File: src/rtl/frame_loader_if.sv
// Stream-input and BRAM-write bundle for frame_loader.
// The slave modport is the loader; the master modport is the stream source / BRAM side.
interface frame_loader_if #(
  parameter int NUM_SLOTS = 7
);
  logic [7:0]           in_data;
  logic                 in_valid;
  logic                 in_ready;
  logic                 wr_allow;
  logic [12:0]          bram_addr;
  logic [7:0]           bram_din;
  logic                 bram_we;
  logic                 busy;
  logic                 done;
  logic                 err;
  logic [NUM_SLOTS-1:0] slot_loaded;

  modport master (
    output in_data, in_valid, wr_allow,
    input  in_ready, bram_addr, bram_din, bram_we, busy, done, err, slot_loaded
  );

  modport slave (
    input  in_data, in_valid, wr_allow,
    output in_ready, bram_addr, bram_din, bram_we, busy, done, err, slot_loaded
  );
endinterface

File: src/rtl/frame_loader.sv
// Writes a checksummed RGB332 frame stream into one of the image slots of the shared BRAM,
// in row-major order, and tracks which slots hold a verified image.
module frame_loader #(
  parameter int         BLOCKS_WIDE = 32,
  parameter int         BLOCKS_HIGH = 24,
  parameter logic [7:0] SYNC_BYTE   = 8'hA5,
  parameter int         NUM_SLOTS   = 7
) (
  input  logic            clk,
  input  logic            rst,
  frame_loader_if.slave   bus
);

  localparam logic [1:0] IDLE  = 2'd0;
  localparam logic [1:0] SLOT  = 2'd1;
  localparam logic [1:0] PIXEL = 2'd2;
  localparam logic [1:0] CHECK = 2'd3;

  localparam int         NUM_PIX     = BLOCKS_WIDE * BLOCKS_HIGH;
  localparam logic [9:0] LAST_PIX    = 10'(NUM_PIX - 1);
  localparam logic [7:0] NUM_SLOTS_B = 8'(NUM_SLOTS);

  logic [1:0]           state;
  logic [2:0]           slot_q;
  logic [9:0]           count_q;
  logic [7:0]           sum_q;
  logic [12:0]          addr_q;
  logic [7:0]           din_q;
  logic                 we_q;
  logic                 done_q;
  logic                 err_q;
  logic [NUM_SLOTS-1:0] loaded_q;
  logic                 ready;
  logic                 accept;

  // Pixel acceptance is held off while the BRAM write window is closed.
  assign ready  = (state == PIXEL) ? bus.wr_allow : 1'b1;
  assign accept = bus.in_valid && ready;

  always_ff @(posedge clk or negedge rst) begin
    if (!rst) begin
      state    <= IDLE;
      slot_q   <= '0;
      count_q  <= '0;
      sum_q    <= '0;
      addr_q   <= '0;
      din_q    <= '0;
      we_q     <= 1'b0;
      done_q   <= 1'b0;
      err_q    <= 1'b0;
      loaded_q <= '0;
    end else begin
      we_q   <= 1'b0;
      done_q <= 1'b0;
      if (accept) begin
        case (state)
          IDLE: begin
            if (bus.in_data == SYNC_BYTE) begin
              state <= SLOT;
              err_q <= 1'b0;
            end
          end
          SLOT: begin
            if (bus.in_data < NUM_SLOTS_B) begin
              slot_q                      <= bus.in_data[2:0];
              loaded_q[bus.in_data[2:0]] <= 1'b0;
              count_q                     <= '0;
              sum_q                       <= '0;
              state                       <= PIXEL;
            end else begin
              err_q <= 1'b1;
              state <= IDLE;
            end
          end
          PIXEL: begin
            // Slot index lands in the top address bits, so slot*1024 needs no multiplier.
            addr_q  <= {slot_q, count_q};
            din_q   <= bus.in_data;
            we_q    <= 1'b1;
            sum_q   <= sum_q + bus.in_data;
            count_q <= count_q + 10'd1;
            if (count_q == LAST_PIX) state <= CHECK;
          end
          CHECK: begin
            if (bus.in_data == sum_q) begin
              loaded_q[slot_q] <= 1'b1;
              done_q           <= 1'b1;
            end else begin
              err_q <= 1'b1;
            end
            state <= IDLE;
          end
          default: state <= IDLE;
        endcase
      end
    end
  end

  assign bus.in_ready    = ready;
  assign bus.bram_addr   = addr_q;
  assign bus.bram_din    = din_q;
  assign bus.bram_we     = we_q;
  assign bus.busy        = (state != IDLE);
  assign bus.done        = done_q;
  assign bus.err         = err_q;
  assign bus.slot_loaded = loaded_q;

endmodule

File: src/flat_wrapper.sv
// flat-port wrapper written by rule: the top's interface ports become plain ports
module frame_loader_flat 
#(
  parameter int         BLOCKS_WIDE = 32,
  parameter int         BLOCKS_HIGH = 24,
  parameter logic [7:0] SYNC_BYTE   = 8'hA5,
  parameter int         NUM_SLOTS   = 7
)
  (clk, rst, bus_in_data, bus_in_valid, bus_wr_allow, bus_in_ready, bus_bram_addr, bus_bram_din, bus_bram_we, bus_busy, bus_done, bus_err, bus_slot_loaded);
  frame_loader_if #(.NUM_SLOTS(NUM_SLOTS)) bus_i ();
  input  logic clk;
  input  logic rst;
  input wire logic [$bits(bus_i.in_data)-1:0] bus_in_data;
  input wire logic [$bits(bus_i.in_valid)-1:0] bus_in_valid;
  input wire logic [$bits(bus_i.wr_allow)-1:0] bus_wr_allow;
  output wire logic [$bits(bus_i.in_ready)-1:0] bus_in_ready;
  output wire logic [$bits(bus_i.bram_addr)-1:0] bus_bram_addr;
  output wire logic [$bits(bus_i.bram_din)-1:0] bus_bram_din;
  output wire logic [$bits(bus_i.bram_we)-1:0] bus_bram_we;
  output wire logic [$bits(bus_i.busy)-1:0] bus_busy;
  output wire logic [$bits(bus_i.done)-1:0] bus_done;
  output wire logic [$bits(bus_i.err)-1:0] bus_err;
  output wire logic [$bits(bus_i.slot_loaded)-1:0] bus_slot_loaded;
  assign bus_i.in_data = bus_in_data;
  assign bus_i.in_valid = bus_in_valid;
  assign bus_i.wr_allow = bus_wr_allow;
  assign bus_in_ready = bus_i.in_ready;
  assign bus_bram_addr = bus_i.bram_addr;
  assign bus_bram_din = bus_i.bram_din;
  assign bus_bram_we = bus_i.bram_we;
  assign bus_busy = bus_i.busy;
  assign bus_done = bus_i.done;
  assign bus_err = bus_i.err;
  assign bus_slot_loaded = bus_i.slot_loaded;
  frame_loader #(.BLOCKS_WIDE(BLOCKS_WIDE), .BLOCKS_HIGH(BLOCKS_HIGH), .SYNC_BYTE(SYNC_BYTE), .NUM_SLOTS(NUM_SLOTS)) u_core (.clk(clk), .rst(rst), .bus(bus_i));
endmodule
File: config.mk
export PLATFORM = asap7
export DESIGN_NAME = frame_loader_flat
export DESIGN_NICKNAME = d
export VERILOG_FILES = /design/src/rtl/frame_loader_if.sv /design/src/rtl/frame_loader.sv /design/src/flat_wrapper.sv
export SDC_FILE = /design/constraint.sdc
export NUM_CORES = 1
export LEC_CHECK = 0
export ABC_CLOCK_PERIOD_IN_PS = 380
export BUFFER_PORTS_ARGS = -buffer_cell BUFx2_ASAP7_75t_R
export CAP_MARGIN = 40
export CORE_UTILIZATION = 59
export CORNER = BC
export CTS_CLUSTER_DIAMETER = 15
export DETAILED_ROUTE_END_ITERATION = 10
export PLACE_DENSITY = 0.88
export REMOVE_ABC_BUFFERS = 1
export SLEW_MARGIN = 10
export SYNTH_ARGS = -nofsm -noshare
export SYNTH_HDL_FRONTEND = slang
export SYNTH_SLANG_ARGS = --single-unit
export TNS_END_PERCENT = 1
File: constraint.sdc
# times in ps, capacitances in fF
create_clock -name clk -period 380 [get_ports clk]
set_input_delay 57 -clock clk [delete_from_list [all_inputs] [get_ports clk]]
set_output_delay 57 -clock clk [all_outputs]
set_load 1 [all_outputs]
* Word level (Yosys, flattened, before mapping)
Index checks and enable logic that the tools add are counted.
** Storage, ports and cells
- Bits in registers :: 54
- Input bits :: 12
- Word-level logic and storage cells :: 71
** Operators by class
- Muxes and demuxes :: 25
- Order comparisons :: 5
- Equality and inequality tests :: 12
- Reductions and logical operators :: 14
- Add/subtract/negate cells :: 2
- Bitwise operators :: 3
** Operators by type and width (count)
- $pmux 10 s2 :: 1
- $pmux 8 s2 :: 1
- $mux 7 :: 2
- $pmux 7 s2 :: 1
- $mux 1 :: 11
- $add 10x1->10 const B :: 1
- $eq 10x10->1 const B :: 1
- $mux 10 :: 1
- $reduce_and 3->1 :: 3
- $add 8x8->8 :: 1
- $eq 8x8->1 :: 1
- $eq 8x8->1 const B :: 1
- $lt 3x4->1 const B :: 2
- $lt 8x3->1 const B :: 1
- $mux 8 :: 1
- $pmux 2 s4 :: 1
- $and 7x7->7 :: 1
- $not 7->7 :: 1
- $or 7x7->7 :: 1
- $demux 1 s3 :: 2
- $ge 3x1->1 const B :: 2
- $mux 2 :: 3
- $ne 2x1->1 const B :: 3
- $ne 2x2->1 const B :: 3
- 10 further kinds :: 15

* Longest topological paths before layout
Gate-level depths: netlist (run 1).
- Depth after elaboration :: 8
- Gate-level depth with buffers :: 10

* Worst setup path before layout (run 1)
No wires, ideal clock.
- Kind :: input to register
- From :: input port bus_in_data[0]
- To :: register u_core.sum_q[6]
- Stages :: 10
- Arrival :: 243.2 ps
- Library setup time :: 15.3 ps
- Setup slack :: 121.5 ps
- Required time :: 364.7 ps
- Path through :: BUFx2 > AND2x2 > FAx1 > INVx1 > MAJx2 > AO221x1 > OA211x2 > XNOR2x2 > AOI211x1 > AOI21x1
** Between the ends
- Cells in the longest elaborated chain, start to end :: 3
- Elaborated cells on any way between the ends :: 5
** Ends and longest elaborated chain
- start, declared :: RTL line flat_wrapper.sv:13 : input wire logic [$bits(bus_i.in_data)-1:0] bus_in_data;
- $lt 8x3->1 :: RTL line frame_loader.sv:64 : if (bus.in_data < NUM_SLOTS_B) begin
- $ne 2x1->1 (no line)
- $reduce_and 3->1 (no line)
- end signal, assigned :: RTL line frame_loader.sv:80 : sum_q <= sum_q + bus.in_data;
- end, declared :: RTL line frame_loader.sv:26 : logic [7:0] sum_q;
Parallel ways exist; a longest one is shown, timed or not.
A chain may end at the register's enable or synchronous reset.

* Worst setup path after layout (run 1)
- From :: register u_core.state[1]
- To :: register u_core.count_q[9]
** Between the ends
- Cells in the longest elaborated chain, start to end :: 4
- Elaborated cells on any way between the ends :: 8
** Ends and longest elaborated chain
- start, declared :: RTL line frame_loader.sv:23 : logic [1:0] state;
- start signal, assigned :: RTL line frame_loader.sv:42 : state <= IDLE;
- start signal, assigned :: RTL line frame_loader.sv:59 : state <= SLOT;
- start signal, assigned :: RTL line frame_loader.sv:69 : state <= PIXEL;
- $eq 2x2->1 :: RTL line frame_loader.sv:37, frame_loader.sv:56
- $mux 1 :: RTL line frame_loader.sv:37 : assign ready = (state == PIXEL) ? bus.wr_allow : 1'b1;
- $logic_and 1x1->1 :: RTL line frame_loader.sv:38 : assign accept = bus.in_valid && ready;
- $reduce_and 3->1 (no line)
- end signal, assigned :: RTL line frame_loader.sv:81 : count_q <= count_q + 10'd1;
- end, declared :: RTL line frame_loader.sv:25 : logic [9:0] count_q;
Parallel ways exist; a longest one is shown, timed or not.

==> out/summary.txt, run 1 <==
Worst Hold Class: primary input to asynchronous set/reset pin
Post-CTS sizing: 0
Layout net count: 455
GRT M4 Usage: 2.25%
Most used DFF post-synth: DFFASRHQNx1
Crit-path max FO: 21
Final worst path period share: 70.5%
M2 Use GR: 19.3%
Placed Cells: 498
Total core area: 77.0 um^2
Die H: 11.0 um
Combinational Power Share: 43.0%
Setup slack, reg-to-reg: 112 ps
Minimum clock period: 268 ps
Post-route ant nets: 0
H-Tree Depth: 2
Ranking of synthesized cells by area: DFFASRHQNx1 (43%), INVx1 (6.1%), AO21x1 (5.7%)
RSZ-0062 raised after global routing: false
Hold Vio Cnt, Final: 0
Sw Ratio: 38.6%
Number of CTS-inserted buffers: 5
Critical path type: register to register
Critical path's largest stage delay: 63 ps
IO Port Bufs: 44
Most numerous cell in the Yosys netlist: INVx1
Sequential fraction of design power: 42.6%
Vias/cell: 6.69
Post-synth top area cell: DFFASRHQNx1
CP arrival: 297 ps
Netlist cell types: 42
CP Launch Type: register
Highest clock rate: 3730 MHz
Yosys reg bits: 54
Initial detailed-routing violation count: 83
Remaining DRCs: 0
Row count: 32
First-pass detailed-route iteration total: 4
IO Pins: 45
Post-Syn Area: 47.5 um^2
Internal power: 0.461 mW
First-pass GRT wire length: 1410 um
Die ar.: 120 um^2
Clk pwr share: 14.3%
Total Routing Usage GR: 8.77%
CP max-delay cell: DFFASRHQNx1
Most frequent CP cell: INVx1
Hold WS: 14.3 ps
Post-CTS Repair Setup Buffers: 0
Non-filler instance count after layout: 507
Worst slew pin tran: 115 ps
Setup slack after layout: 112 ps
CP endpoint kind: register
WP data required: 410 ps
Mean Syn Cell Area: 0.135 um^2
Antenna cells: 0
Worst vdd ir: 3.67 mV
Place WS: 109 ps
Clk_skew: 4.99 ps
Worst R2R Path Depth: 8
DPL Wire Length: 624 um
Skew-Pair Late Insertion Delay: 44 ps
Via Count: 3390
Placer Congestion: 0.573
Max-Cap Viols: 0
Post-Synthesis Cells: 351
Asr flop ratio synth: 100%
Share of the synthesized area in the top cell type: 43.1%
Final design utilization: 71.6%
Routed len/inst: 1.68 um
Hold bufs inserted after CTS: 0
CTS tree: done
Tot Pwr: 0.751 mW
Outcome: finished clean
Pwr Density: 13600 mW/mm^2
Post-DP Area: 53.9 um^2
Clock Tree Root: BUFx2
Most instantiated cells after synthesis: INVx1 (66), DFFASRHQNx1 (54), AO21x1 (31), AND2x2 (25), NAND2x1 (24)
M3 usage: 18.4%
Share of cells above drive strength 1: 30.5%
CTS Buffer Depth: 2
Reg clk slew, reported paths: 38 ps
WL final: 852 um
Grt total ovfl: 0
Number of global-route vias before repair: 3116
Slew Limit Fails: 0
Layer with the highest usage: M2
Slew margin rel.: 64.1%
Yosys warnings: 1
Endpoints failing setup: 0
Setup_tns: 0 ps
Cell area after layout: 55.1 um^2
Layout area overhead: 16.0%
P_leak: 29.6 nW
Die Wd: 11.0 um
CP cell instances: INVx1 -> AND2x2 -> NAND3x1 -> INVx1 -> BUFx3 -> OA21x2 -> OAI21x1 -> NAND2x1
Register area share after synthesis: 43.1%
NetSw: 0.289 mW
Initial core utilization: 61.7%
Largest net degree at the start of global routing: 55
Clock sink count: 54
[power groups by stage]
stage | logic [mW] | registers [mW] | clock network (mW)
2_1_floorplan | 0.258 | 0.317 | 0
3_3_place_gp | 0.315 | 0.324 | 0
3_5_place_dp | 0.320 | 0.326 | 0
4_1_cts | 0.322 | 0.320 | 0.109
5_1_grt | 0.337 | 0.324 | 0.114
6_report | 0.323 | 0.320 | 0.108
[per-layer routing]
metal / wire [um] / up-vias / share of wire [%]
M5: 34 / 0 / 4.0
M4: 94 / 33 / 11
M1: - / 1280 / -
M6: 0 / 0 / 0
M7: 0 / - / 0
M3: 433 / 253 / 51
M2: 290 / 1824 / 34
[worst max-delay path: cells and delay by family, from the launching register on]
kind	cells	cell delay, ps
buffers and inverters	3	113
flip-flops	1	63
AND/OR/NAND/NOR	3	41
AO/OA/AOI/OAI	2	29
[layout by cell type (no fill, tap or decap), types with 2 or more instances in the layout]
cell / instances
OR2x2: 5
OAI22x1: 3
XOR2x2: 4
AO22x1: 2
AND3x1: 11
AND5x1: 2
AO21x2: 2
AO221x1: 2
TIEHIx1: 54
INVx1: 66
NOR2x1: 6
AND2x2: 25
OR3x1: 8
OAI21x1: 13
AO21x1: 31
OA21x2: 16
AO32x1: 3
AND4x1: 5
NAND2x1: 24
AOI21x1: 9
OR3x2: 2
BUFx2: 49
MAJx2: 3
AOI211x1: 2
OR4x1: 4
AO31x2: 3
OA211x2: 2
OR4x2: 2
BUFx3: 3
XNOR2x2: 9
OR5x1: 6
DFFASRHQNx1: 54
[sequential cells by signal (all words and copies together), names as in the netlist, 2 cells and up]
| name | count |
|---|---|
| u_core.bus.bram_addr | 13 |
| u_core.bus.bram_din | 8 |
| u_core.bus.slot_loaded | 7 |
| u_core.count_q | 10 |
| u_core.slot_q | 3 |
| u_core.state | 2 |
| u_core.sum_q | 8 |
[area by class of cell]
| cell class | count | area (um^2) |
|---|---|---|
| Clock buffer | 6 | 0.539 |
| Timing Repair Buffer | 48 | 3.79 |
| Multi-Input combinational cell | 212 | 22.7 |
| Tie cell | 54 | 2.36 |
| Tap cell | 64 | 1.87 |
| Clock inverter | 2 | 0.394 |
| Sequential cell | 54 | 20.5 |
| Fill cell | 392 | 21.9 |
| Inverter | 67 | 2.95 |
[kinds of logic (layout without fill, tap and decap cells)]
kind of cell             after synthesis  count (layout)  synth area share (%)
other                                  1              54                0.0920
flip-flops                            54              54                  43.1
buffers and inverters                 84             123                  8.99
AND/OR/NAND/NOR                      105             105                  20.8
AO/OA/AOI/OAI                         90              90                  21.4
adder cells (fa/ha/maj)                4               4                  1.26
XOR/XNOR                              13              13                  4.39
[path summary, 6_finish.rpt]
kind                                                 from                        end
worst min register to register  u_core.bus.slot_loaded[2]  u_core.bus.slot_loaded[2]
worst max-delay path                      u_core.state[1]          u_core.count_q[9]
worst min-delay path                                  rst    u_core.bus.bram_addr[4]
worst max register to register            u_core.state[1]          u_core.count_q[9]
min in group clk                             bus_in_valid            u_core.bus.done
max in group asynchronous                             rst            u_core.bus.done
Power figures use the tool's default switching activity.
==> run 2: changes to the inputs <==
--- a/config.mk
+++ b/config.mk
@@ -5,14 +5,14 @@
 export SDC_FILE = /design/constraint.sdc
 export NUM_CORES = 1
 export LEC_CHECK = 0
-export ABC_CLOCK_PERIOD_IN_PS = 380
+export ABC_CLOCK_PERIOD_IN_PS = 240
 export BUFFER_PORTS_ARGS = -buffer_cell BUFx2_ASAP7_75t_R
 export CAP_MARGIN = 40
-export CORE_UTILIZATION = 59
+export CORE_UTILIZATION = 53
 export CORNER = BC
 export CTS_CLUSTER_DIAMETER = 15
 export DETAILED_ROUTE_END_ITERATION = 10
-export PLACE_DENSITY = 0.88
+export PLACE_DENSITY = 0.84
 export REMOVE_ABC_BUFFERS = 1
 export SLEW_MARGIN = 10
 export SYNTH_ARGS = -nofsm -noshare
==> constraint.sdc (replaced) <==
# times in ps, capacitances in fF
create_clock -name clk -period 240 [get_ports clk]
set_input_delay 36 -clock clk [delete_from_list [all_inputs] [get_ports clk]]
set_output_delay 36 -clock clk [all_outputs]
set_load 1 [all_outputs]
==> run 2 against run 1 <==
Non-clock buffer count up 16; sequential power up 53%; register-to-register slack got worse by 110 ps; design area rose by 2.6%; critical path depth down 1; critical path type unchanged; sequential cell count did not move.
==> out/summary.txt, run 2 (same netlist as run 1, synthesis figures left out) <==
Die ar.: 132 um^2
Total core area: 86.3 um^2
Tot Pwr: 1.22 mW
H-Tree Depth: 2
CP arrival: 266 ps
IO Pins: 45
CP Launch Type: register
Clock Tree Root: BUFx2
Number of CTS-inserted buffers: 5
NetSw: 0.463 mW
Vias/cell: 6.34
First-pass GRT wire length: 1430 um
Total Routing Usage GR: 8.22%
Number of global-route vias before repair: 3152
RSZ-0062 raised after global routing: true
Layout net count: 471
Slew Limit Fails: 0
Post-DP Area: 55.3 um^2
CP cell instances: OR4x2 -> OR3x2 -> OR3x2 -> OR3x1 -> AO21x2 -> OAI21x1 -> AO21x2
WP data required: 272 ps
CP endpoint kind: register
Crit path buffers/inverters: 0
Routed M3 length: 439 um
Routed len/inst: 1.63 um
M2 wire length: 305 um
Endpoints failing setup: 0
Critical path type: register to register
Row count: 34
Antenna cells: 0
Clock sink count: 54
Layout area overhead: 19.0%
Final worst path period share: 97.5%
Grt total ovfl: 0
Post-route ant nets: 0
Placer Congestion: 0.597
Die H: 11.5 um
Leading cell type in the layout, fill and taps excluded: INVx1
Slew margin rel.: 73.5%
CP max-delay cell: DFFASRHQNx1
Max-Cap Viols: 0
CTS tree: done
Outcome: finished clean
Setup_tns: 0 ps
Remaining DRCs: 0
Worst Hold Class: primary input to register
CTS Buffer Depth: 2
Internal power: 0.755 mW
Initial detailed-routing violation count: 45
Worst vdd ir: 5.87 mV
Cell area after layout: 56.5 um^2
Worst slew pin tran: 84.7 ps
Clk_skew: 5.14 ps
First-pass detailed-route iteration total: 4
Max FFs per register: 13
Clk pwr share: 14.1%
Die Wd: 11.5 um
Worst path top cell family by delay: simple AND/OR/NAND/NOR gates
P_leak: 31.4 nW
Largest net degree at the start of global routing: 55
Hold Vio Cnt, Final: 0
DPL Wire Length: 655 um
Critical path's largest stage delay: 56 ps
Pwr Density: 21500 mW/mm^2
Wire length on M4: 78 um
Share of cells above drive strength 1: 32.9%
Most frequent cells in the layout: INVx1 (66), DFFASRHQNx1 (54), TIEHIx1 (54)
Via Count: 3341
Combinational Power Share: 45.6%
Highest clock rate: 4270 MHz
Initial core utilization: 55.1%
Skew-Pair Late Insertion Delay: 46 ps
Sw Ratio: 38.0%
Reg clk slew, reported paths: 38 ps
Sequential fraction of design power: 40.3%
WL final: 858 um
Crit-path max FO: 5
IO Port Bufs: 44
Minimum clock period: 234 ps
## run 2: cell count changes in the layout (fill, tap and decap cells not counted), sizes merged
cell	change
CKINVDC	-1
BUF	+16
INV	+1
## run 2: area by class of cell
| cell class | instances | area, um^2 |
|---|---|---|
| clock inverters | 2 | 0.204 |
| multi-input cells | 212 | 22.7 |
| inverters | 67 | 2.95 |
| repair buffers | 64 | 5.29 |
| well taps | 68 | 1.98 |
| tie cells | 54 | 2.36 |
| fillers | 464 | 29.7 |
| clock buffers | 6 | 0.539 |
| flip-flops and latches | 54 | 20.5 |
## run 2: timing repair
| item | CTS | global route |
|---|---|---|
| hold buffers | 0 | 1 |
| pin swaps | 1 | 3 |
| setup buffers | 1 | 0 |
| endpoints found under the setup margin | 1 | 1 |
| endpoints found under the hold margin | 0 | 16 |
| cloned | 0 | 0 |
| resized for setup | 0 | 0 |
## run 2: path summary, 6_finish.rpt
path / startpoint / slack (ps) / endpoint / depth (start not counted)
setup / recovery: u_core.count_q[1] / 6 / u_core.bus.err / 7
hold / removal: bus_in_valid / 4 / u_core.bus.done / 2
setup reg to reg: u_core.count_q[1] / 6 / u_core.bus.err / 7
hold reg to reg: u_core.bus.slot_loaded[2] / 39 / u_core.bus.slot_loaded[2] / 1
max in group asynchronous: rst / 177 / u_core.bus.slot_loaded[4] / 3
min in group asynchronous: rst / 4 / u_core.bus.bram_addr[2] / 2
## run 2: metal layers
layer	track usage, %	share of wire, %	vias to the layer above
M6	0	0	0
M7	0	0	-
M3	17.1	51	197
M1	-	-	1312
M4	1.83	9.1	29
M5	3.08	4.0	0
M2	18.1	36	1803
## run 2: through the flow
step | cells | hold WS, ps | utilization, % | worst slack (ps)
floorplan | 387 | 19.1 | - | -126
detailed placement | 516 | 38.6 | 64.1 | 3.00
global placement | 516 | 38.2 | 64.1 | 4.81
global route | 527 | 1.53 | 65.6 | -0.0804
finish | 527 | 3.71 | 65.6 | 6.06
CTS | 525 | 2.72 | 65.1 | 3.12
## run 2: power groups by stage
stage	Sequential [mW]	Combinational, mW	Clock [mW]
after floorplan	0.501	0.408	0
after global placement	0.499	0.540	0
after detailed placement	0.502	0.548	0
after CTS	0.492	0.553	0.175
after global routing	0.499	0.583	0.184
final	0.491	0.555	0.172
==> run 3: changes to the inputs <==
--- a/config.mk
+++ b/config.mk
@@ -8,12 +8,14 @@
 export ABC_CLOCK_PERIOD_IN_PS = 240
 export BUFFER_PORTS_ARGS = -buffer_cell BUFx2_ASAP7_75t_R
 export CAP_MARGIN = 40
-export CORE_UTILIZATION = 53
+export CORE_UTILIZATION = 45
 export CORNER = BC
 export CTS_CLUSTER_DIAMETER = 15
 export DETAILED_ROUTE_END_ITERATION = 10
-export PLACE_DENSITY = 0.84
+export HOLD_SLACK_MARGIN = 15.0
+export PLACE_DENSITY = 0.74
 export REMOVE_ABC_BUFFERS = 1
+export SETUP_SLACK_MARGIN = 30.0
 export SLEW_MARGIN = 10
 export SYNTH_ARGS = -nofsm -noshare
 export SYNTH_HDL_FRONTEND = slang
==> run 3 against run 2 <==
Routed wire length rose by 3.3%; register-to-register slack got worse by 3 ps; via count rose by 2.2%; clock-buffer cell count fell by 1; largest power group unchanged.
==> out/summary.txt, run 3 (same netlist as run 1, synthesis figures left out) <==
Outcome: finished clean
Tot Pwr: 1.21 mW
Crit path buffers/inverters: 2
WP data required: 271 ps
WL final: 886 um
Pwr Density: 21100 mW/mm^2
Clock Tree Root: BUFx2
DPL Wire Length: 663 um
Number of CTS-inserted buffers: 5
Most frequent CP cell: INVx1
Endpoints failing setup: 0
Slew margin rel.: 78.7%
CTS Buffer Depth: 2
P_leak: 31.7 nW
Worst path top cell family by delay: compound AO/OA/AOI/OAI gates
Setup_tns: 0 ps
Clock sink count: 54
Die ar.: 151 um^2
First-pass GRT wire length: 1470 um
Grt total ovfl: 0
Clk_skew: 4.87 ps
Number of global-route vias before repair: 3249
Die H: 12.3 um
Share of cells above drive strength 1: 35.1%
Leading cell type in the layout, fill and taps excluded: INVx1
Minimum clock period: 237 ps
H-Tree Depth: 2
Final worst path period share: 98.9%
Post-DP Area: 55.7 um^2
Total Routing Usage GR: 7.36%
Vias/cell: 6.31
Total core area: 102 um^2
Worst Hold Class: primary input to asynchronous set/reset pin
Remaining DRCs: 0
RSZ-0062 raised after global routing: true
Skew-Pair Late Insertion Delay: 45 ps
Cell area after layout: 57.5 um^2
CP arrival: 269 ps
IO Port Bufs: 44
First-pass detailed-route iteration total: 4
Antenna cells: 0
Worst slew pin tran: 68.3 ps
Via Count: 3413
Most frequent cells in the layout: INVx1 (63), BUFx2 (57), DFFASRHQNx1 (54), TIEHIx1 (54), AO21x1 (31)
Reg clk slew, reported paths: 39 ps
Die Wd: 12.3 um
CP Launch Type: register
Max-Cap Viols: 0
IO Pins: 45
Critical path type: register to register
# fillers: 556
Post-route ant nets: 0
Layout area overhead: 21.0%
Largest net degree at the start of global routing: 26
Critical path's largest stage delay: 49 ps
Routed len/inst: 1.64 um
Layout net count: 479
Placer Congestion: 0.534
Row count: 37
Crit-path max FO: 3
Initial detailed-routing violation count: 72
CTS tree: done
Worst vdd ir: 5.70 mV
Hold Vio Cnt, Final: 0
Initial core utilization: 46.6%
CP endpoint kind: register
CP max-delay cell: DFFASRHQNx1
Highest clock rate: 4210 MHz
Max FFs per register: 13
Slew Limit Fails: 0
CP cell instances: INVx1 -> AND2x2 -> FAx1 -> INVx1 -> MAJx2 -> AO221x1 -> OA211x2 -> XNOR2x2 -> AOI211x1 -> AOI21x1
[run 3: timing repair]
action                                 4_1_cts  5_1_grt
setup buffers                                1        0
setup endpoints to repair                   41       27
gates resized for setup                      5        1
hold buffers                                 7        1
endpoints found under the hold margin       31        1
pin swaps                                   21        7
[run 3: area by class of cell]
class / instances / area (um^2) / share of cell area (%)
Multi-Input combinational cell: 212 / 22.9 / 39.9
Sequential cell: 54 / 20.5 / 35.6
Timing Repair Buffer: 72 / 5.72 / 9.94
Inverter: 67 / 3.00 / 5.22
Tie cell: 54 / 2.36 / 4.11
Tap cell: 74 / 2.16 / 3.75
Clock inverter: 3 / 0.510 / 0.887
Clock buffer: 5 / 0.365 / 0.634
[run 3: through the flow]
stage | cells | worst slack (ps) | utilization [%] | hold WS [ps]
floorplan | 387 | -126 | - | 19.1
global placement | 524 | 5.78 | 54.7 | 38.1
detailed placement | 524 | 3.14 | 54.7 | 38.7
CTS | 540 | -0.0395 | 56.2 | 16.6
global route | 541 | -7.85 | 56.4 | 15.6
finish | 541 | 2.59 | 56.4 | 18.5
[run 3: tightest hold or removal path, cell delays in order]
cell and delay [ps]:
BUFx2 10, BUFx2 11, BUFx2 11, BUFx2 22
[run 3: where the power goes]
group | total [mW] | switching (mW) | internal (mW)
clock | 0.162 | 0.121 | 0.0405
sequential | 0.492 | 0.0887 | 0.404
combinational | 0.559 | 0.261 | 0.298
total | 1.21 | 0.471 | 0.742
[run 3: path summary, 6_finish.rpt]
| check | slack (ps) | endpoint | cells after the start | start |
|---|---|---|---|---|
| worst max-delay path | 3 | u_core.sum_q[6] | 10 | u_core.sum_q[0] |
| worst min-delay path | 18 | u_core.sum_q[5] | 4 | rst |
| worst max register to register | 3 | u_core.sum_q[6] | 10 | u_core.sum_q[0] |
| worst min register to register | 39 | u_core.bus.slot_loaded[2] | 1 | u_core.bus.slot_loaded[2] |
| max in group asynchronous | 162 | u_core.bus.bram_we | 5 | rst |
| min in group clk | 19 | u_core.bus.bram_din[6] | 3 | bus_in_data[6] |
[run 3: routing by layer]
layer	GRT usage, %	wire (um)
M2	16.9	338
M3	15.0	441
M4	2.13	82
M5	1.84	23
M6	0	0
M7	0	0
